The PDK used here is IHP SG13G2 with a modified .lib file: the timing, capacitance and power values were changed, while the .lef, .gds and wire RC files are unchanged. All results below are for the modified .lib, and differ from what the original PDK gives.

--- src/rtl/uart_pkg.sv ---
// Shared UART constants and the elaboration-time divisor helper.
package uart_pkg;

    localparam int UART_INT_W_DEF   = 16;
    localparam int UART_FRAC_W_DEF  = 8;
    localparam int UART_DIV_MIN_INT = 2;

    // Rounded clk cycles per os_tick, fixed point with frac_w fractional bits.
    function automatic logic [63:0] calc_div_def(input logic [63:0] clk_hz,
                                                 input logic [63:0] baud,
                                                 input logic [63:0] oversample,
                                                 input int          frac_w);
        logic [63:0] den;
        den = baud * oversample;
        return ((clk_hz << frac_w) + (den >> 1)) / den;
    endfunction

endpackage

--- src/rtl/uart_baud_gen_frac.sv ---
// Fractional-N UART baud generator: os_tick every div_active/2^FRAC_W clocks
// on average, bit_tick every OVERSAMPLE os_ticks, glitch-free divisor updates.
module uart_baud_gen_frac
    import uart_pkg::*;
#(
    parameter int CLK_FREQ_HZ = 50000000,
    parameter int BAUD_DEF    = 115200,
    parameter int OVERSAMPLE  = 16,
    parameter int FRAC_W      = UART_FRAC_W_DEF,
    parameter int INT_W       = UART_INT_W_DEF
) (
    input  logic                    clk,
    input  logic                    rst,
    input  logic                    en,
    input  logic                    resync,
    input  logic                    cfg_wr,
    input  logic [INT_W+FRAC_W-1:0] cfg_div,
    output logic                    cfg_busy,
    output logic                    cfg_err,
    output logic                    os_tick,
    output logic                    bit_tick,
    output logic [INT_W+FRAC_W-1:0] div_active
);

    localparam int DIV_W = INT_W + FRAC_W;
    localparam int OS_W  = $clog2(OVERSAMPLE);
    localparam logic [DIV_W-1:0] DIV_DEF = DIV_W'(calc_div_def(64'(CLK_FREQ_HZ), 64'(BAUD_DEF),
                                                               64'(OVERSAMPLE), FRAC_W));
    localparam logic [OS_W-1:0]  OS_LAST = OS_W'(OVERSAMPLE - 1);
    localparam logic [OS_W-1:0]  OS_HALF = OS_W'(OVERSAMPLE / 2);
    localparam logic [INT_W-1:0] MIN_INT = INT_W'(UART_DIV_MIN_INT);

    logic [INT_W-1:0]  cnt_q, cnt_d;
    logic [FRAC_W-1:0] acc_q, acc_d;
    logic [OS_W-1:0]   os_cnt_q, os_cnt_d;
    logic [DIV_W-1:0]  div_q, div_d;
    logic [DIV_W-1:0]  shadow_q, shadow_d;
    logic              busy_q, busy_d;
    logic              err_q, err_d;
    logic              os_tick_q, os_tick_d;
    logic              bit_tick_q, bit_tick_d;

    logic [INT_W-1:0]  div_int;
    logic [FRAC_W-1:0] div_frac;
    logic [FRAC_W-1:0] acc_base;
    logic [FRAC_W:0]   acc_sum;
    logic [INT_W-1:0]  per_last;
    logic              start;
    logic              xfer;
    logic              wr_ok;

    assign div_int  = div_q[DIV_W-1:FRAC_W];
    assign div_frac = div_q[FRAC_W-1:0];

    // cnt_q == 0 marks the cycle that loads a new period; resync forces that
    // cycle with a cleared accumulator, which also swallows a pending tick.
    assign start    = resync || (cnt_q == '0);
    assign acc_base = resync ? {FRAC_W{1'b0}} : acc_q;
    assign acc_sum  = {1'b0, acc_base} + {1'b0, div_frac};
    assign per_last = div_int - INT_W'(1) + INT_W'(acc_sum[FRAC_W]);

    always_comb begin
        cnt_d      = cnt_q;
        acc_d      = acc_q;
        os_cnt_d   = os_cnt_q;
        os_tick_d  = 1'b0;
        bit_tick_d = 1'b0;
        if (!en) begin
            cnt_d    = '0;
            acc_d    = '0;
            os_cnt_d = '0;
        end else if (start) begin
            cnt_d = per_last;
            acc_d = acc_sum[FRAC_W-1:0];
            if (resync) begin
                os_cnt_d = OS_HALF;
            end
        end else begin
            cnt_d = cnt_q - INT_W'(1);
            if (cnt_q == INT_W'(1)) begin
                os_tick_d  = 1'b1;
                bit_tick_d = (os_cnt_q == OS_LAST);
                os_cnt_d   = (os_cnt_q == OS_LAST) ? '0 : os_cnt_q + OS_W'(1);
            end
        end
    end

    // Config handshake: cfg_wr is a one-cycle strobe that is never stalled.
    // An accepted value sits in the shadow with cfg_busy=1 until the next
    // period boundary (or the next cycle while disabled); a rejected value
    // leaves shadow and cfg_busy alone and pulses cfg_err.
    always_comb begin
        wr_ok    = cfg_wr && (cfg_div[DIV_W-1:FRAC_W] >= MIN_INT);
        xfer     = busy_q && (os_tick_d || !en);
        div_d    = xfer ? shadow_q : div_q;
        shadow_d = wr_ok ? cfg_div : shadow_q;
        busy_d   = wr_ok ? 1'b1 : (xfer ? 1'b0 : busy_q);
        err_d    = cfg_wr && !wr_ok;
    end

    always_ff @(posedge clk) begin
        if (rst) begin
            cnt_q      <= '0;
            acc_q      <= '0;
            os_cnt_q   <= '0;
            div_q      <= DIV_DEF;
            shadow_q   <= DIV_DEF;
            busy_q     <= 1'b0;
            err_q      <= 1'b0;
            os_tick_q  <= 1'b0;
            bit_tick_q <= 1'b0;
        end else begin
            cnt_q      <= cnt_d;
            acc_q      <= acc_d;
            os_cnt_q   <= os_cnt_d;
            div_q      <= div_d;
            shadow_q   <= shadow_d;
            busy_q     <= busy_d;
            err_q      <= err_d;
            os_tick_q  <= os_tick_d;
            bit_tick_q <= bit_tick_d;
        end
    end

    assign os_tick    = os_tick_q;
    assign bit_tick   = bit_tick_q;
    assign cfg_busy   = busy_q;
    assign cfg_err    = err_q;
    assign div_active = div_q;

endmodule

--- config.mk ---
export PLATFORM = ihp-sg13g2
export DESIGN_NAME = uart_baud_gen_frac
export DESIGN_NICKNAME = d
export VERILOG_FILES = /design/src/rtl/uart_pkg.sv /design/src/rtl/uart_baud_gen_frac.sv
export SDC_FILE = /design/constraint.sdc
export NUM_CORES = 1
export LEC_CHECK = 0
export ABC_AREA = 0
export BUFFER_PORTS_ARGS = -buffer_cell sg13g2_buf_2
export CORE_MARGIN = 20
export CORE_UTILIZATION = 40
export CTS_CLUSTER_SIZE = 7
export DETAILED_ROUTE_END_ITERATION = 7
export GPL_TIMING_DRIVEN = 0
export LIB_FILES = /design/modified/sg13g2_stdcell_typ_1p20V_25C.lib
export PLACE_DENSITY_LB_ADDON = 0.3
export RECOVER_POWER = 25
export SLEW_MARGIN = 5
export SYNTH_ARGS = -nofsm -noshare
export SYNTH_HDL_FRONTEND = slang
export SYNTH_SLANG_ARGS = --single-unit
--- constraint.sdc ---
create_clock -name clk -period 1.83 [get_ports clk]
set_input_delay 0.2745 -clock clk [delete_from_list [all_inputs] [get_ports clk]]
set_output_delay 0.2745 -clock clk [all_outputs]
set_load 0.03 [all_outputs]
--- ihp-sg13g2_excerpts/config.mk ---
# From ihp-sg13g2/config.mk (excerpt)
# A value set with ?= is a default, which the design's own settings replace.
export DONT_USE_CELLS += \
sg13g2_lgcp_1 \
sg13g2_sighold \
sg13g2_slgcp_1 \
sg13g2_dfrbp_2
export IO_PLACER_V ?= Metal2
export IO_PLACER_H ?= Metal3
export CORE_MARGIN ?= 17.5
export PLACE_DENSITY ?= 0.65
export MIN_ROUTING_LAYER    ?= Metal2
export MAX_ROUTING_LAYER    ?= Metal5
--- ihp-sg13g2_excerpts/tech.lef ---
# From ihp-sg13g2/lef/sg13g2_tech.lef (excerpt)
LAYER Metal2
  TYPE ROUTING ;
  DIRECTION VERTICAL ;
  PITCH 0.48 ;
  WIDTH 0.20 ;
END Metal2
LAYER Metal3
  TYPE ROUTING ;
  DIRECTION HORIZONTAL ;
  PITCH 0.42 ;
  WIDTH 0.20 ;
END Metal3
LAYER Metal4
  TYPE ROUTING ;
  DIRECTION VERTICAL ;
  PITCH 0.48 ;
  WIDTH 0.20 ;
END Metal4
LAYER Metal5
  TYPE ROUTING ;
  DIRECTION HORIZONTAL ;
  PITCH 0.42 ;
  WIDTH 0.20 ;
END Metal5
# From ihp-sg13g2/lef/sg13g2_stdcell.lef (excerpt)
SITE CoreSite
  CLASS CORE ;
  SIZE 0.48 BY 3.78 ;
END CoreSite
--- ihp-sg13g2_excerpts/setRC.tcl ---
# From ihp-sg13g2/setRC.tcl (excerpt)
# Resistance in kohm and capacitance in pF, per um of wire. Final timing uses extracted values instead.
set_layer_rc -layer Metal2 -resistance 2.53519E-03 -capacitance 1.69121E-04
set_layer_rc -layer Metal3 -resistance 1.54329E-03 -capacitance 1.82832E-04
set_layer_rc -layer Metal4 -resistance 6.31424E-04 -capacitance 1.66454E-04
set_layer_rc -layer Metal5 -resistance 6.84051E-04 -capacitance 8.57431E-05
set_wire_rc -signal -resistance 2.07259E-03 -capacitance 1.73072E-04
set_wire_rc -clock -resistance 2.48603E-03 -capacitance 1.44812E-04
--- ihp-sg13g2_excerpts/modified/cells.lib ---
/* Modified .lib (not the original IHP SG13G2 values) */
/* An excerpt, not the whole library; the values are the modified ones that the flow read. It holds,
   for a selection of cell families, the type with the most total area after synthesis (run 1). It
   also covers part of the worst setup path after synthesis (run 1). Delay tables are given for some
   arcs of that path, cut to the rows and columns near its slews and loads. Where several tables fit
   an arc's edges, the slowest sets its delay; tables that set no delay on this path are left out.
   Further tables are examples, with their first few index points only. Other cells, attributes and
   tables are omitted. */
/* /design/modified/sg13g2_stdcell_typ_1p20V_25C.lib (modified) */
library (sg13g2_stdcell_typ_1p20V_25C) {
  delay_model : table_lookup;
  capacitive_load_unit (1,pf);
  leakage_power_unit : "1pW";
  time_unit : "1ns";
  voltage_unit : "1V";
  nom_voltage : 1.2;
  power_lut_template (POWER_7x7ds1) {
    variable_1 : input_transition_time;
    variable_2 : total_output_net_capacitance;
  }
  lu_table_template (TIMING_DELAY_7x7ds1) {
    variable_1 : input_net_transition;
    variable_2 : total_output_net_capacitance;
  }
  power_lut_template (passive_POWER_7x1ds1) {
    variable_1 : input_transition_time;
  }
  cell (sg13g2_a21oi_1) {
    area : 9.072;
    cell_leakage_power : 125.925;
    pin (Y) {
      direction : "output";
      function : "!((A1*A2)+B1)";
      max_capacitance : 0.3;
      internal_power () {
        related_pin : "B1";
        rise_power (POWER_7x7ds1) {
          index_1 ("0.0186, 0.0966, 0.174");
          index_2 ("0.001, 0.0234");
          values ( \
            "0.00149925, 0.00179838", \
            "0.00145951, 0.00163201", \
            "0.00156246, 0.00158083" \
          );
        }
      }
    }
    pin (A1) {
      direction : "input";
      capacitance : 0.00277281;
    }
    pin (A2) {
      direction : "input";
      capacitance : 0.00280553;
    }
    pin (B1) {
      direction : "input";
      capacitance : 0.00264803;
    }
  }
  cell (sg13g2_a221oi_1) {
    area : 14.5152;
    pin (Y) {
      direction : "output";
      function : "!((A1*A2)+(B1*B2)+C1)";
      max_capacitance : 0.3;
      timing () {
        related_pin : "A2";
        timing_sense : negative_unate;
        timing_type : combinational;
        when : "(A1 * B1 * !B2 * !C1)";
        cell_rise (TIMING_DELAY_7x7ds1) {
          index_1 ("0.0186, 0.0966, 0.174");
          index_2 ("0.001, 0.0234, 0.039");
          values ( \
            "0.116249, 0.311913, 0.446399", \
            "0.14591, 0.342807, 0.477495", \
            "0.166061, 0.365758, 0.50066" \
          );
        }
      }
    }
    pin (A1) {
      direction : "input";
      capacitance : 0.00272923;
    }
    pin (A2) {
      direction : "input";
      capacitance : 0.00276227;
    }
    pin (B1) {
      direction : "input";
      capacitance : 0.00269057;
    }
    pin (B2) {
      direction : "input";
      capacitance : 0.00277894;
    }
    pin (C1) {
      direction : "input";
      capacitance : 0.00262743;
    }
  }
  cell (sg13g2_and2_1) {
    area : 9.072;
    cell_leakage_power : 104.584;
    pin (X) {
      direction : "output";
      function : "(A*B)";
      max_capacitance : 0.3;
      timing () {
        related_pin : "A";
        timing_sense : positive_unate;
        timing_type : combinational;
        cell_rise (TIMING_DELAY_7x7ds1) {
          index_1 ("0.0186, 0.0966");
          index_2 ("0.001, 0.0234");
          values ( \
            "0.0729272, 0.14859", \
            "0.108336, 0.18507" \
          );
        }
      }
    }
    pin (A) {
      direction : "input";
      capacitance : 0.00249171;
    }
    pin (B) {
      direction : "input";
      capacitance : 0.0024854;
    }
  }
  cell (sg13g2_buf_8) {
    area : 23.5872;
    cell_leakage_power : 477.956;
    pin (X) {
      direction : "output";
      function : "A";
      max_capacitance : 2.4;
      timing () {
        related_pin : "A";
        timing_sense : positive_unate;
        timing_type : combinational;
        cell_rise (TIMING_DELAY_7x7ds1) {
          index_1 ("0.0186, 0.0966, 0.174");
          index_2 ("0.001, 0.1872");
          values ( \
            "0.0502834, 0.11584", \
            "0.0843107, 0.150926", \
            "0.106448, 0.17483" \
          );
        }
      }
    }
    pin (A) {
      direction : "input";
      capacitance : 0.00788052;
    }
  }
  cell (sg13g2_dfrbpq_1) {
    area : 48.9888;
    cell_leakage_power : 541.147;
    pin (Q) {
      direction : "output";
      function : "IQ";
      max_capacitance : 0.3;
      timing () {
        related_pin : "CLK";
        timing_sense : non_unate;
        timing_type : rising_edge;
        cell_fall (TIMING_DELAY_7x7ds1) {
          index_1 ("0.0186, 0.0966");
          index_2 ("0.039, 0.0648, 0.108");
          values ( \
            "0.338786, 0.418194, 0.55107", \
            "0.391428, 0.470794, 0.60346" \
          );
        }
      }
    }
    pin (CLK) {
      direction : "input";
      capacitance : 0.00235423;
      internal_power () {
        rise_power (passive_POWER_7x1ds1) {
          index_1 ("0.0186, 0.0966");
          values ( \
            "0.0109363, 0.0105539" \
          );
        }
      }
    }
    pin (D) {
      direction : "input";
      capacitance : 0.00120668;
    }
    pin (RESET_B) {
      direction : "input";
      capacitance : 0.00432366;
    }
    ff (IQ,IQN) {
      clear : "RESET_B'";
      clocked_on : "CLK";
      next_state : "D";
    }
  }
  cell (sg13g2_inv_1) {
    area : 5.4432;
    cell_leakage_power : 69.9336;
    pin (Y) {
      direction : "output";
      function : "!(A)";
      max_capacitance : 0.3;
      timing () {
        related_pin : "A";
        timing_sense : negative_unate;
        timing_type : combinational;
        cell_rise (TIMING_DELAY_7x7ds1) {
          index_1 ("0.0186, 0.0966, 0.174");
          index_2 ("0.001, 0.0234, 0.039");
          values ( \
            "0.0302301, 0.124798, 0.188361", \
            "0.0585551, 0.187247, 0.253343", \
            "0.0727052, 0.236714, 0.310518" \
          );
        }
      }
    }
    pin (A) {
      direction : "input";
      capacitance : 0.00249468;
    }
  }
  cell (sg13g2_mux2_1) {
    area : 18.144;
    cell_leakage_power : 162.584;
    pin (X) {
      direction : "output";
      function : "(!S*A0)+(S*A1)";
      max_capacitance : 0.3;
      timing () {
        related_pin : "A0";
        timing_sense : positive_unate;
        timing_type : combinational;
        cell_rise (TIMING_DELAY_7x7ds1) {
          index_1 ("0.0186, 0.0966, 0.174");
          index_2 ("0.001, 0.0234, 0.039");
          values ( \
            "0.0909821, 0.172309, 0.223429", \
            "0.13188, 0.213591, 0.264821", \
            "0.159711, 0.24245, 0.293845" \
          );
        }
      }
    }
    pin (A0) {
      direction : "input";
      capacitance : 0.00280836;
    }
    pin (A1) {
      direction : "input";
      capacitance : 0.00291346;
    }
    pin (S) {
      direction : "input";
      capacitance : 0.00510081;
    }
  }
  cell (sg13g2_nand2_1) {
    area : 7.2576;
    cell_leakage_power : 53.6221;
    pin (Y) {
      direction : "output";
      function : "!(A*B)";
      max_capacitance : 0.3;
      internal_power () {
        related_pin : "B";
        rise_power (POWER_7x7ds1) {
          index_1 ("0.0186, 0.0966");
          index_2 ("0.001, 0.0234");
          values ( \
            "0.00101662, 0.00109351", \
            "0.000937114, 0.00102257" \
          );
        }
      }
    }
    pin (A) {
      direction : "input";
      capacitance : 0.00259734;
    }
    pin (B) {
      direction : "input";
      capacitance : 0.00268031;
    }
  }
  cell (sg13g2_nand2b_2) {
    area : 14.5152;
    pin (Y) {
      direction : "output";
      function : "!(!A_N*B)";
      max_capacitance : 0.6;
      timing () {
        related_pin : "B";
        timing_sense : negative_unate;
        timing_type : combinational;
        cell_fall (TIMING_DELAY_7x7ds1) {
          index_1 ("0.174, 0.3294, 0.6408");
          index_2 ("0.001, 0.0468");
          values ( \
            "0.0554239, 0.189755", \
            "0.070026, 0.241686", \
            "0.0911527, 0.319245" \
          );
        }
      }
    }
    pin (A_N) {
      direction : "input";
      capacitance : 0.00197971;
    }
    pin (B) {
      direction : "input";
      capacitance : 0.00505409;
    }
  }
  cell (sg13g2_nor4_2) {
    area : 21.7728;
    cell_leakage_power : 145.661;
    pin (Y) {
      direction : "output";
      function : "!(A+B+C+D)";
      max_capacitance : 0.6;
      timing () {
        related_pin : "D";
        timing_sense : negative_unate;
        timing_type : combinational;
        cell_rise (TIMING_DELAY_7x7ds1) {
          index_1 ("0.0186, 0.0966");
          index_2 ("0.001, 0.0468, 0.078");
          values ( \
            "0.0965121, 0.526867, 0.813169", \
            "0.134133, 0.566573, 0.853982" \
          );
        }
      }
    }
    pin (A) {
      direction : "input";
      capacitance : 0.00621959;
    }
    pin (B) {
      direction : "input";
      capacitance : 0.00617453;
    }
    pin (C) {
      direction : "input";
      capacitance : 0.00612582;
    }
    pin (D) {
      direction : "input";
      capacitance : 0.00597669;
    }
  }
  cell (sg13g2_o21ai_1) {
    area : 9.072;
    cell_leakage_power : 73.4512;
    pin (Y) {
      direction : "output";
      function : "!((A1+A2)*B1)";
      max_capacitance : 0.3;
      timing () {
        related_pin : "A1";
        timing_sense : negative_unate;
        timing_type : combinational;
        cell_rise (TIMING_DELAY_7x7ds1) {
          index_1 ("0.0186, 0.0966, 0.174");
          index_2 ("0.001, 0.0234");
          values ( \
            "0.0989254, 0.330968", \
            "0.141115, 0.378927", \
            "0.168548, 0.419972" \
          );
        }
      }
    }
    pin (A1) {
      direction : "input";
      capacitance : 0.00273096;
    }
    pin (A2) {
      direction : "input";
      capacitance : 0.00270589;
    }
    pin (B1) {
      direction : "input";
      capacitance : 0.0025998;
    }
  }
  cell (sg13g2_or2_1) {
    area : 9.072;
    cell_leakage_power : 94.2139;
    pin (X) {
      direction : "output";
      function : "(A+B)";
      max_capacitance : 0.3;
    }
    pin (A) {
      direction : "input";
      capacitance : 0.00266625;
    }
    pin (B) {
      direction : "input";
      capacitance : 0.00248089;
    }
  }
  cell (sg13g2_or3_1) {
    area : 12.7008;
    pin (X) {
      direction : "output";
      function : "(A+B+C)";
      max_capacitance : 0.3;
      timing () {
        related_pin : "C";
        timing_sense : positive_unate;
        timing_type : combinational;
        cell_fall (TIMING_DELAY_7x7ds1) {
          index_1 ("0.0186, 0.0966");
          index_2 ("0.001, 0.0234, 0.039");
          values ( \
            "0.137421, 0.228579, 0.275437", \
            "0.172392, 0.264345, 0.310833" \
          );
        }
      }
    }
    pin (A) {
      direction : "input";
      capacitance : 0.00280177;
    }
    pin (B) {
      direction : "input";
      capacitance : 0.00272984;
    }
    pin (C) {
      direction : "input";
      capacitance : 0.00259533;
    }
  }
  cell (sg13g2_tiehi) {
    area : 7.2576;
    cell_leakage_power : 36.5816;
    pin (L_HI) {
      direction : "output";
      function : "1";
    }
  }
  cell (sg13g2_xnor2_1) {
    area : 14.5152;
    cell_leakage_power : 157.761;
    pin (Y) {
      direction : "output";
      function : "!(A^B)";
      max_capacitance : 0.3;
      timing () {
        related_pin : "B";
        timing_sense : non_unate;
        timing_type : combinational;
        cell_fall (TIMING_DELAY_7x7ds1) {
          index_1 ("0.0966, 0.174, 0.3294, 0.6408");
          index_2 ("0.001, 0.0234, 0.039");
          values ( \
            "0.0682059, 0.175303, 0.240837", \
            "0.0841561, 0.206729, 0.275305", \
            "0.104739, 0.258589, 0.335545", \
            "0.128868, 0.338995, 0.433861" \
          );
        }
      }
    }
    pin (A) {
      direction : "input";
      capacitance : 0.0059591;
    }
    pin (B) {
      direction : "input";
      capacitance : 0.00539361;
    }
  }
}
(results with the modified .lib)
Use of the excerpt's cells after synthesis (run 1)
Cells by type: dfrbpq_1 (number 80, area of all instances 3919.1 um^2); nand2_1 (number 98, area of all instances 711.2 um^2); a21oi_1 (number 66, area of all instances 598.8 um^2); xnor2_1 (number 25, area of all instances 362.9 um^2); o21ai_1 (number 36, area of all instances 326.6 um^2); mux2_1 (number 14, area of all instances 254.0 um^2); buf_8 (number 9, area of all instances 212.3 um^2); a221oi_1 (number 14, area of all instances 203.2 um^2); nor4_2 (number 7, area of all instances 152.4 um^2); or2_1 (number 13, area of all instances 117.9 um^2); and2_1 (number 12, area of all instances 108.9 um^2); inv_1 (number 12, area of all instances 65.3 um^2); or3_1 (number 4, area of all instances 50.8 um^2); nand2b_2 (number 3, area of all instances 43.5 um^2); tiehi (number 1, area of all instances 7.3 um^2); other types (23) (number 136, area of all instances 1402.3 um^2); total (number 530, area of all instances 8536.6 um^2).

Cell delays on the worst setup path before layout (run 1)
No wires, ideal clock.

Path type: register -> register. Clock arrival at the launching flip-flop: 0.0000 ns.

Arc by arc: dfrbpq_1 (pins CLK to Q, transitions rise to fall, input transition 0.0000 ns, fanout 5, load capacitance 0.0447 pF, cell delay 0.3439 ns); or3_2 (pins B to X, transitions fall to fall, input transition 0.1976 ns, fanout 4, load capacitance 0.0183 pF, cell delay 0.3116 ns); nor4_2 (pins D to Y, transitions fall to rise, input transition 0.0820 ns, fanout 3, load capacitance 0.0105 pF, cell delay 0.2171 ns); nand2b_2 (pins B to Y, transitions rise to fall, input transition 0.2564 ns, fanout 3, load capacitance 0.0119 pF, cell delay 0.0997 ns); or3_1 (pins C to X, transitions fall to fall, input transition 0.0776 ns, fanout 2, load capacitance 0.0123 pF, cell delay 0.2102 ns); nor4_2 (pins C to Y, transitions fall to rise, input transition 0.0784 ns, fanout 1, load capacitance 0.0054 pF, cell delay 0.2113 ns); xnor2_1 (pins B to Y, transitions rise to fall, input transition 0.1804 ns, fanout 1, load capacitance 0.0027 pF, cell delay 0.0945 ns); a221oi_1 (pins A2 to Y, transitions fall to rise, input transition 0.0611 ns, fanout 1, load capacitance 0.0012 pF, cell delay 0.1341 ns).

Arrival time: 1.6225 ns. Required time: 1.6392 ns. Path slack: 0.0167 ns.

(results with the modified .lib)
==> run_results.csv, run 1 <==
group,metric,value,unit
status,status,"complete, but fails checks",
status,violations,"fanout limit",
setup_path,critPathKind,"reg -> reg",
timing,drv_slew,0,
timing,rsz0062_at_grt,"true",
cells_and_area,area_growth,36.05,%
cells_and_area,final_layout_size_suffix_gt1_frac,0.2441,
yosys,synth_top_cells_by_count,"98 x nand2_1, 80 x dfrbpq_1, 66 x a21oi_1",
die,die_width,186.1,um
die,io_pins,57,
clock_network,cts.sinks,80,
timing,clock.fmax,558.4,MHz
die,start_util,0.4183,
yosys,ys.flop_type,"dfrbpq_1",
cells_and_area,nets,789,
routing,antenna_left,0,
clock_network,cts_inserted_buffers,17,
global_route,overflow,0,
yosys,yosysTopAreaCell,"dfrbpq_1",
pwr,p_leak,433.5,nW
cells_and_area,diodes,0,
clock_network,cts_buffer_depth,2,
cells_and_area,multi_input_area,4148,um^2
setup_path,path_buf_inv,5,
cells_and_area,nFillCells,1071,
setup_path,cp_cell_sequence,"or4_1 > buf_8 > or4_1 > or4_1 > nand2_2 > and2_1 > buf_8 > buf_16 > buf_16 > buf_16 > nand2_2 > a21oi_2",
yosys,synth_compound_area_frac,0.1490,
yosys,synth_area_leaders,"dfrbpq_1 46%, nand2_1 8.3%, a21oi_1 7.0%, xnor2_1 4.3%, o21ai_1 3.8%",
setup_path,worstPathArrival,1.86,ns
yosys,synth_xor_area_frac,0.04761,
timing,clock_skew,0.004016,ns
place,gp_congestion,0.5215,
yosys,syn_avg_cell_area,16.11,um^2
clock_network,hold_buffers,0,
setup_path,critPathCaptureType,"flip-flop",
clock_network,cts_tree,"built",
yosys,seq_area_frac_synth,0.4591,
routing,wl_per_cell,24.22,um
yosys,ys.warnings.count,1,
global_route,antenna_found_initial,0,
die,core,20410,um^2
clock_network,htreeDepth,4,
timing,max_slew.worst_pin.slew,0.3986,ns
timing,min_period_over_period,0.9787,
die,die_h,186.1,um
yosys,synth_comb_area_leader,"simple AND/OR/NAND/NOR gates",
routing,drt_iter0_markers,201,
global_route,grt_max_degree,17,
routing,firstDrtPassIters,4,
global_route,grt_pass1_wl,28440,um
yosys,synth.most_common_cell,"nand2_1",
cells_and_area,regArea,3948,um^2
setup_path,path_max_fanout,8,
routing,viasPerCell,5.757,
timing,setup_tns,0,ns
setup_path,max_stage_delay,0.27,ns
cells_and_area,stdcell_count,758,
die,die_area,34630,um^2
place,port_buffers,54,
clock_network,root_buffer,"buf_8",
clock_network,clock_latency,0.25,ns
yosys,postSynthRegisterBits,80,
timing,hold_viol,0,
yosys,syn-cell-area,8537,um^2
pwr,powerDensity,400.0,nW/um^2
place,dp.cells,687,
routing,vias,4364,
place,dpl.hpwl,13550,um
pwr,ir_drop,0.006009,V
yosys,synth.area.mux_share,0.02976,
timing,drv_fanout,1,
routing,drc,0,
timing,max_slew_margin,0.8410,
yosys,synth.top_cell.area_share,0.4591,
global_route,track_usage,0.07235,
setup_path,cpMaxStageDelayCell,"or4_1",
yosys,synthCells,530,
clock_network,clk_pin_slew,0.02,ns
die,tapCellCount,0,
yosys,synthSimpleGateAreaFrac,0.2395,
timing,period_minus_slack,1.791,ns
setup_path,worst-endpoint-required,1.90,ns
setup_path,cp-start-kind,"flip-flop",
die,rows,37,
routing,finalWirelength,18360,um
global_route,grt_pass1_vias,4420,
min_path,min_path_type,"in -> reg",
yosys,yosysUniqueCellTypes,38,
setup_path,path_delay_family,"simple AND/OR/NAND/NOR gates",
timing,finalSetupViolations,0,
run,maxCapViolations,0,
worst min-delay path: stages:
cell     delay (ns)
buf_2          0.05
nand2_1        0.03
a21oi_1        0.04
per-layer routing:
metal | track usage | vias to the layer above | routed length [um]
Metal5 | 0 | - | 9
Metal4 | 0.001045 | 2 | 867
Metal3 | 0.1026 | 124 | 7383
Metal2 | 0.1966 | 1966 | 10100
Metal1 | - | 2272 | -
area by class of cell:
cell class / count / share of cell area
Multi-Input combinational cell: 392 / 0.3571
Sequential cell: 80 / 0.3399
Timing Repair Buffer: 132 / 0.1240
Clock buffer: 17 / 0.06452
Buffer: 45 / 0.05874
Tie cell: 80 / 0.04999
Inverter: 12 / 0.005624
state kept, by name, indices dropped and copies added (netlist names):
name        cells
os_cnt_q        4
cfg_err         1
acc_q           8
shadow_q       24
div_active     24
cfg_busy        1
os_tick         1
cnt_q          16
bit_tick        1
cells in the final DEF (no fill, tap or decap), types with 12 or more instances in the layout:
cell	count
inv_1	12
buf_1	83
dfrbpq_2	16
mux2_1	14
nand2_2	22
a221oi_1	14
xnor2_1	25
o21ai_1	36
and2_1	12
buf_16	29
nand2_1	77
dfrbpq_1	64
or2_1	13
nor2_1	16
buf_8	13
a21oi_1	56
buf_2	65
tiehi	80
final timing paths:
| kind | startpoint | endpoint | slack (ns) | depth (start not counted) |
|---|---|---|---|---|
| worst max-delay path | cnt_q[6] | div_active[22] | 0.04 | 12 |
| worst max register to register | cnt_q[6] | div_active[22] | 0.04 | 12 |
| worst min register to register | shadow_q[6] | div_active[6] | 0.37 | 2 |
| worst min-delay path | cfg_div[2] | shadow_q[2] | 0.20 | 3 |
where the power goes:
part	switching (mW)	internal, mW
logic	0.259	0.194
clock network	0.516	1.25
registers	0.0271	2.40
total	0.802	3.84
cells by family (layout without fill, tap and decap cells):
| family | after synthesis | after routing |
|---|---|---|
| AOI/OAI and AO/OA | 128 | 128 |
| DFF | 80 | 80 |
| and+or+nand+nor | 222 | 222 |
| other | 1 | 80 |
| muxes | 14 | 14 |
| xor gates and xnor gates | 28 | 28 |
| buffers and inverters | 57 | 206 |
timing repair:
action                     CTS  global route
setup endpoints to repair   40            28
pin swaps                   20            40
gates resized for setup     32            70
cloned                       0             0
setup buffers               23            32
per-stage QoR:
stage	setup slack, ns	total power, mW	instance area [um^2]	hold slack [ns]	utilization
after CTS	-0.008576	4.621	10820	0.1793	0.5302
after global placement	-0.04091	2.772	9600	0.3555	0.4704
after floorplan	0.01674	2.676	9110	0.3447	-
after detailed placement	-0.3177	2.800	9774	0.3574	0.4789
after global routing	-0.07716	4.805	11610	0.1614	0.5691
final	0.03904	4.646	11610	0.1988	0.5691
No activity file was read; power rests on OpenSTA's default activity.
==> run 2: changes to the inputs <==
==> constraint.sdc (replaced) <==
create_clock -name clk -period 1.8 [get_ports clk]
set_input_delay 0.27 -clock clk [delete_from_list [all_inputs] [get_ports clk]]
set_output_delay 0.27 -clock clk [all_outputs]
set_load 0.03 [all_outputs]
(results with the modified .lib)
==> run 2 against run 1 <==
Net effect: the run ends with fanout limit, setup timing unresolved; final cell count grew 1.8%; hold slack lost 0.0043 ns; critical path depth grew 3; die area is the same; critical endpoint is now acc_q[7]; largest power group unchanged.
==> run_results.csv, run 2 (same netlist as run 1, synthesis figures left out) <==
group,metric,value,unit
cells_and_area,final_layout_size_suffix_gt1_frac,0.2319,
setup_path,rrSetupSlack,-0.07,ns
setup_path,r2r_start,"div_active[4]",
timing,hold-worst-slack,0.1944,ns
die,die_h,186.1,um
pwr,powerDensity,418.9,nW/um^2
cells_and_area,layout_common_cells,"106 x buf_1, 80 x tiehi, 77 x nand2_1, 65 x dfrbpq_1",
die,die_width,186.1,um
status,status,"complete, but fails checks",
timing,setup_ws,-0.07284,ns
die,io_pins,57,
place,gp_congestion,0.5224,
setup_path,critPathCaptureType,"flip-flop",
global_route,grt_pass1_wl,27920,um
place,port_buffers,54,
routing,antenna_left,0,
setup_path,path_common_cell,"buf_1",
clock_network,cts.sinks,80,
run,maxCapViolations,0,
setup_path,cpMaxStageDelayCell,"dfrbpq_2",
pwr,ir_drop,0.006429,V
routing,vias,4433,
min_path,min_to,"shadow_q[4]",
timing,min_period_over_period,1.040,
setup_path,reg2reg_depth,15,
cells_and_area,fin_util,0.5684,
setup_path,worst-endpoint-required,1.84,ns
cells_and_area,area_growth,35.88,%
timing,setup_tns,-0.09761,ns
global_route,antenna_found_initial,0,
global_route,overflow,0,
setup_path,path_max_fanout,3,
setup_path,path_buf_inv,8,
clock_network,cts_buffer_depth,2,
timing,hold_viol,0,
clock_network,clock_latency,0.25,ns
timing,period_minus_slack,1.873,ns
die,start_util,0.4183,
clock_network,cts_inserted_buffers,17,
cells_and_area,final_common_cell,"buf_1",
global_route,grt_pass1_vias,4326,
setup_path,max_stage_delay,0.25,ns
setup_path,critPathKind,"reg -> reg",
die,core,20410,um^2
routing,drc,0,
min_path,min_path_type,"in -> reg",
setup_path,cp-start-kind,"flip-flop",
place,dpl.hpwl,13690,um
cells_and_area,nets,789,
global_route,track_usage,0.07097,
timing,rsz0062_at_grt,"true",
status,violations,"fanout limit, setup timing",
routing,firstDrtPassIters,4,
die,tapCellCount,0,
setup_path,r2r-end,"acc_q[7]",
setup_path,worstPathArrival,1.92,ns
timing,finalSetupViolations,3,
cells_and_area,nFillCells,1095,
routing,viasPerCell,5.742,
clock_network,clk_pin_slew,0.02,ns
min_path,hold_path_depth,3,
clock_network,cts_tree,"built",
timing,max_slew.worst_pin.slew,0.4156,ns
clock_network,htreeDepth,4,
die,rows,37,
pwr,p_leak,429.8,nW
die,die_area,34630,um^2
timing,clock.fmax,533.9,MHz
setup_path,path_delay_family,"compound AO/OA/AOI/OAI gates",
timing,clock_skew,0.005395,ns
timing,drv_fanout,1,
timing,drv_slew,0,
setup_path,cp_cell_sequence,"buf_2 > nor2_2 > a221oi_1 > buf_2 > buf_1 > buf_1 > buf_1 > buf_1 > buf_1 > and2_1 > buf_1 > a221oi_1 > xnor2_1 > o21ai_1 > o21ai_1",
clock_network,root_buffer,"buf_8",
routing,finalWirelength,18640,um
min_path,min-delay-start,"cfg_div[4]",
cells_and_area,diodes,0,
routing,wl_per_cell,24.15,um
timing,max_slew_margin,0.8343,
global_route,grt_max_degree,17,
routing,drt_iter0_markers,236,
-- run 2: changes by cell type in the layout (fill, tap and decap cells not counted), moves of 2 or more --
cell	before	now
buf_4	4	8
a21oi_2	10	12
buf_8	13	16
a21oi_1	56	54
buf_2	65	54
buf_1	83	106
buf_16	29	24
-- run 2: worst max path at each step --
stage | startpoint | endpoint | slack [ns] | cells past startpoint
final | div_active[4] | acc_q[7] | -0.07 | 15
after global routing | div_active[5] | acc_q[7] | -0.16 | 14
after CTS | div_active[4] | acc_q[7] | -0.02 | 15
after detailed placement | cnt_q[6] | div_active[18] | -0.35 | 12
after global placement | div_active[1] | cnt_q[8] | -0.08 | 9
after floorplan | div_active[12] | cnt_q[12] | 0.01 | 7
-- run 2: timing repair --
item | CTS | global route
pin swaps | 21 | 31
endpoints found under the setup margin | 42 | 34
setup buffers | 30 | 26
resized for setup | 41 | 65
hold buffers | 0 | 0
hold endpoints to repair | 0 | 0
-- run 2: area by class of cell --
type / count / area, um^2 / share of cell area
tie cells: 80 / 580.6 / 0.05005
flip-flops and latches: 80 / 3946 / 0.3402
clock buffers: 31 / 851.0 / 0.07336
repair buffers: 134 / 1384 / 0.1193
multi-input cells: 392 / 4164 / 0.3590
plain buffers: 43 / 606.0 / 0.05224
inverters: 12 / 67.13 / 0.005788
-- run 2: power breakdown --
group / internal, mW / switching, mW
clock: 1.35 / 0.552
combinational: 0.213 / 0.271
sequential: 2.44 / 0.0280
total: 4.01 / 0.851
-- run 2: worst min-delay path: cells and delay by family --
family,cells,cell delay (ns)
simple gates,1,0.03
compound gates,1,0.04
buf+inv,1,0.05
-- run 2: per-layer routing --
metal	share of wire	global-route usage	up-vias	wire, um
Metal1	-	-	2280	-
Metal2	0.57	0.1904	2010	10560
Metal3	0.38	0.1019	143	7173
Metal4	0.049	0.001829	0	908
Metal5	0	0	-	0
-- run 2: per-stage QoR --
step	power [mW]	instance area, um^2	setup WS (ns)	std cells
final	4.859	11600	-0.07284	772
after global routing	5.008	11600	-0.1633	772
after CTS	4.812	11030	-0.02293	747
after detailed placement	2.847	9778	-0.3512	687
after global placement	2.816	9604	-0.08328	663
after floorplan	2.721	9114	0.01432	609
==> run 3: changes to the inputs <==
--- a/config.mk
+++ b/config.mk
@@ -13,7 +13,6 @@
 export DETAILED_ROUTE_END_ITERATION = 7
 export GPL_TIMING_DRIVEN = 0
 export LIB_FILES = /design/modified/sg13g2_stdcell_typ_1p20V_25C.lib
-export PLACE_DENSITY_LB_ADDON = 0.3
 export RECOVER_POWER = 25
 export SLEW_MARGIN = 5
 export SYNTH_ARGS = -nofsm -noshare
(results with the modified .lib)
==> run 3 against run 2 <==
Net effect: combinational power shrank 1%; first-iteration DRC count grew 9.7%; total power increased by 0.29%; the run still ends with fanout limit, setup timing unresolved; clock power barely moved.
==> run_results.csv, run 3 (same netlist as run 1, synthesis figures left out) <==
group,metric,value,unit
place,dpl.hpwl,13800,um
min_path,hold_path_depth,3,
setup_path,max_stage_delay,0.28,ns
pwr,combPwrFrac,0.098,
min_path,min_path_type,"in -> reg",
die,die_h,186.1,um
die,core,20410,um^2
setup_path,startpoint,"cnt_q[6]",
place,gp_congestion,0.5193,
timing,clock_skew,0.004118,ns
cells_and_area,final_common_cell,"buf_1",
pwr,clkPwrFrac,0.394,
pwr,powerDensity,414.7,nW/um^2
clock_network,root_buffer,"buf_8",
routing,drt_iter0_markers,259,
place,pre_cts_ws,-0.4049,ns
global_route,grt_max_degree,17,
routing,viasPerCell,5.812,
die,die_area,34630,um^2
clock_network,htreeDepth,4,
setup_path,cp-start-kind,"flip-flop",
setup_path,cp_num_cells,12,
setup_path,setup.worst_path.end,"div_active[20]",
pwr,ir_drop,0.02408,V
pwr,pwr-share-seq,0.507,
clock_network,clk_pin_slew,0.02,ns
routing,finalWirelength,19280,um
clock_network,cts.sinks,80,
routing,firstDrtPassIters,4,
pwr,p_leak,426.6,nW
die,tapCellCount,0,
clock_network,cts_inserted_buffers,17,
pwr,power,4.874,mW
timing,hold-worst-slack,0.1931,ns
timing,drv_fanout,1,
pwr,p_sw,868.1,uW
setup_path,rrSetupSlack,-0.06,ns
cells_and_area,fin_util,0.5759,
routing,vias,4545,
setup_path,cp_cell_sequence,"or4_1 > buf_8 > or4_1 > or4_1 > nand2_2 > buf_1 > and2_2 > buf_8 > buf_16 > buf_16 > nand2_2 > a21oi_2",
timing,rsz0062_at_grt,"true",
routing,metal4_length,711,um
routing,antenna_left,0,
setup_path,path_buf_inv,5,
die,start_util,0.4183,
setup_path,cpMaxStageDelayCell,"or4_1",
clock_network,clock_latency,0.25,ns
pwr,p_int,4.005,mW
place,port_buffers,54,
cells_and_area,layout_common_cells,"112 x buf_1, 80 x tiehi, 68 x nand2_1, 62 x dfrbpq_1, 57 x buf_2",
cells_and_area,nFillCells,1073,
setup_path,r2r-end,"div_active[20]",
setup_path,worst-endpoint-required,1.87,ns
global_route,grt_pass1_vias,4503,
die,io_pins,57,
setup_path,path_max_fanout,8,
clock_network,cts_tree,"built",
clock_network,cts_buffer_depth,2,
timing,finalSetupViolations,21,
timing,hold_viol,0,
global_route,antenna_found_initial,0,
status,violations,"fanout limit, setup timing",
setup_path,reg2reg_depth,12,
run,maxCapViolations,0,
timing,min_period_over_period,1.035,
die,die_width,186.1,um
routing,wl_metal3,7780,um
timing,max_slew.worst_pin.slew,0.4581,ns
clock_network,hold_buffers,0,
global_route,track_usage,0.07513,
setup_path,worstPathArrival,1.93,ns
timing,max_slew_margin,0.8173,
timing,setup_ws,-0.06267,ns
routing,drc,0,
global_route,overflow,0,
setup_path,r2r_start,"cnt_q[6]",
setup_path,critPathKind,"reg -> reg",
cells_and_area,nets,799,
timing,clock.fmax,536.9,MHz
setup_path,critPathCaptureType,"flip-flop",
timing,setup_tns,-0.5642,ns
global_route,grt_pass1_wl,29360,um
cells_and_area,final_layout_size_suffix_gt1_frac,0.2494,
setup_path,path_delay_family,"simple AND/OR/NAND/NOR gates",
routing,wirelength_metal2,10750,um
timing,drv_slew,0,
cells_and_area,area_growth,37.68,%
status,status,"complete, but fails checks",
cells_and_area,diodes,0,
pwr,p_sw_frac,0.1781,
die,rows,37,
setup_path,path_common_cell,"or4_1",
routing,wl_per_cell,24.65,um
timing,period_minus_slack,1.863,ns
run 3: changes by cell type in the layout (fill, tap and decap cells not counted), sizes merged:
cell and delta:
buf +10
run 3: power by group through the flow:
stage                     clock network, mW  registers (mW)  logic, mW
final                                  1.92            2.47      0.479
after CTS                              1.95            2.47      0.431
after detailed placement                  0            2.48      0.362
after floorplan                           0            2.49      0.236
after global routing                   2.01            2.48      0.523
after global placement                    0            2.48      0.337
run 3: worst min-delay path by stage:
stage                startpoint       endpoint  slack [ns]
finish               cfg_div[4]    shadow_q[4]        0.19
global route         cfg_div[6]    shadow_q[6]        0.18
CTS                  cfg_div[3]    shadow_q[3]        0.18
detailed placement  shadow_q[7]  div_active[7]        0.36
global placement    shadow_q[1]  div_active[1]        0.35
floorplan           shadow_q[0]  div_active[0]        0.34
run 3: worst reg2reg max path, stage delays in order, from the launching register on:
cell and delay [ns]:
dfrbpq_2 0.25, or4_1 0.28, buf_8 0.09, or4_1 0.23, or4_1 0.28, nand2_2 0.07, buf_1 0.07, and2_2 0.12
buf_8 0.07, buf_16 0.06, buf_16 0.06, nand2_2 0.05, a21oi_2 0.07
run 3: routing by layer:
metal   share of wire  vias to the layer above  track usage
Metal4          0.037                        2     0.001829
Metal3           0.40                      137       0.1095
Metal1              -                     2305            -
Metal5         0.0020                        -            0
Metal2           0.56                     2101       0.1996
run 3: per-stage QoR:
| step | instance area (um^2) | instances |
|---|---|---|
| after floorplan | 9114 | 609 |
| after global placement | 9604 | 663 |
| after detailed placement | 9778 | 687 |
| after CTS | 11250 | 757 |
| after global routing | 11750 | 782 |
| final | 11750 | 782 |
run 3: cell type report:
| class | count | area [um^2] | share of cell area |
|---|---|---|---|
| Tie cell | 80 | 580.6 | 0.04940 |
| Multi-Input combinational cell | 392 | 4193 | 0.3567 |
| Timing Repair Buffer | 144 | 1441 | 0.1226 |
| Clock buffer | 31 | 851.0 | 0.07240 |
| Buffer | 43 | 669.5 | 0.05696 |
| Sequential cell | 80 | 3952 | 0.3362 |
| Inverter | 12 | 67.13 | 0.005712 |
run 3: timing repair:
item                                    4_1_cts  5_1_grt
setup buffers                                40       26
endpoints found under the hold margin         0        0
resized for setup                            60       66
endpoints found under the setup margin       41       44
pin swaps                                    29       47
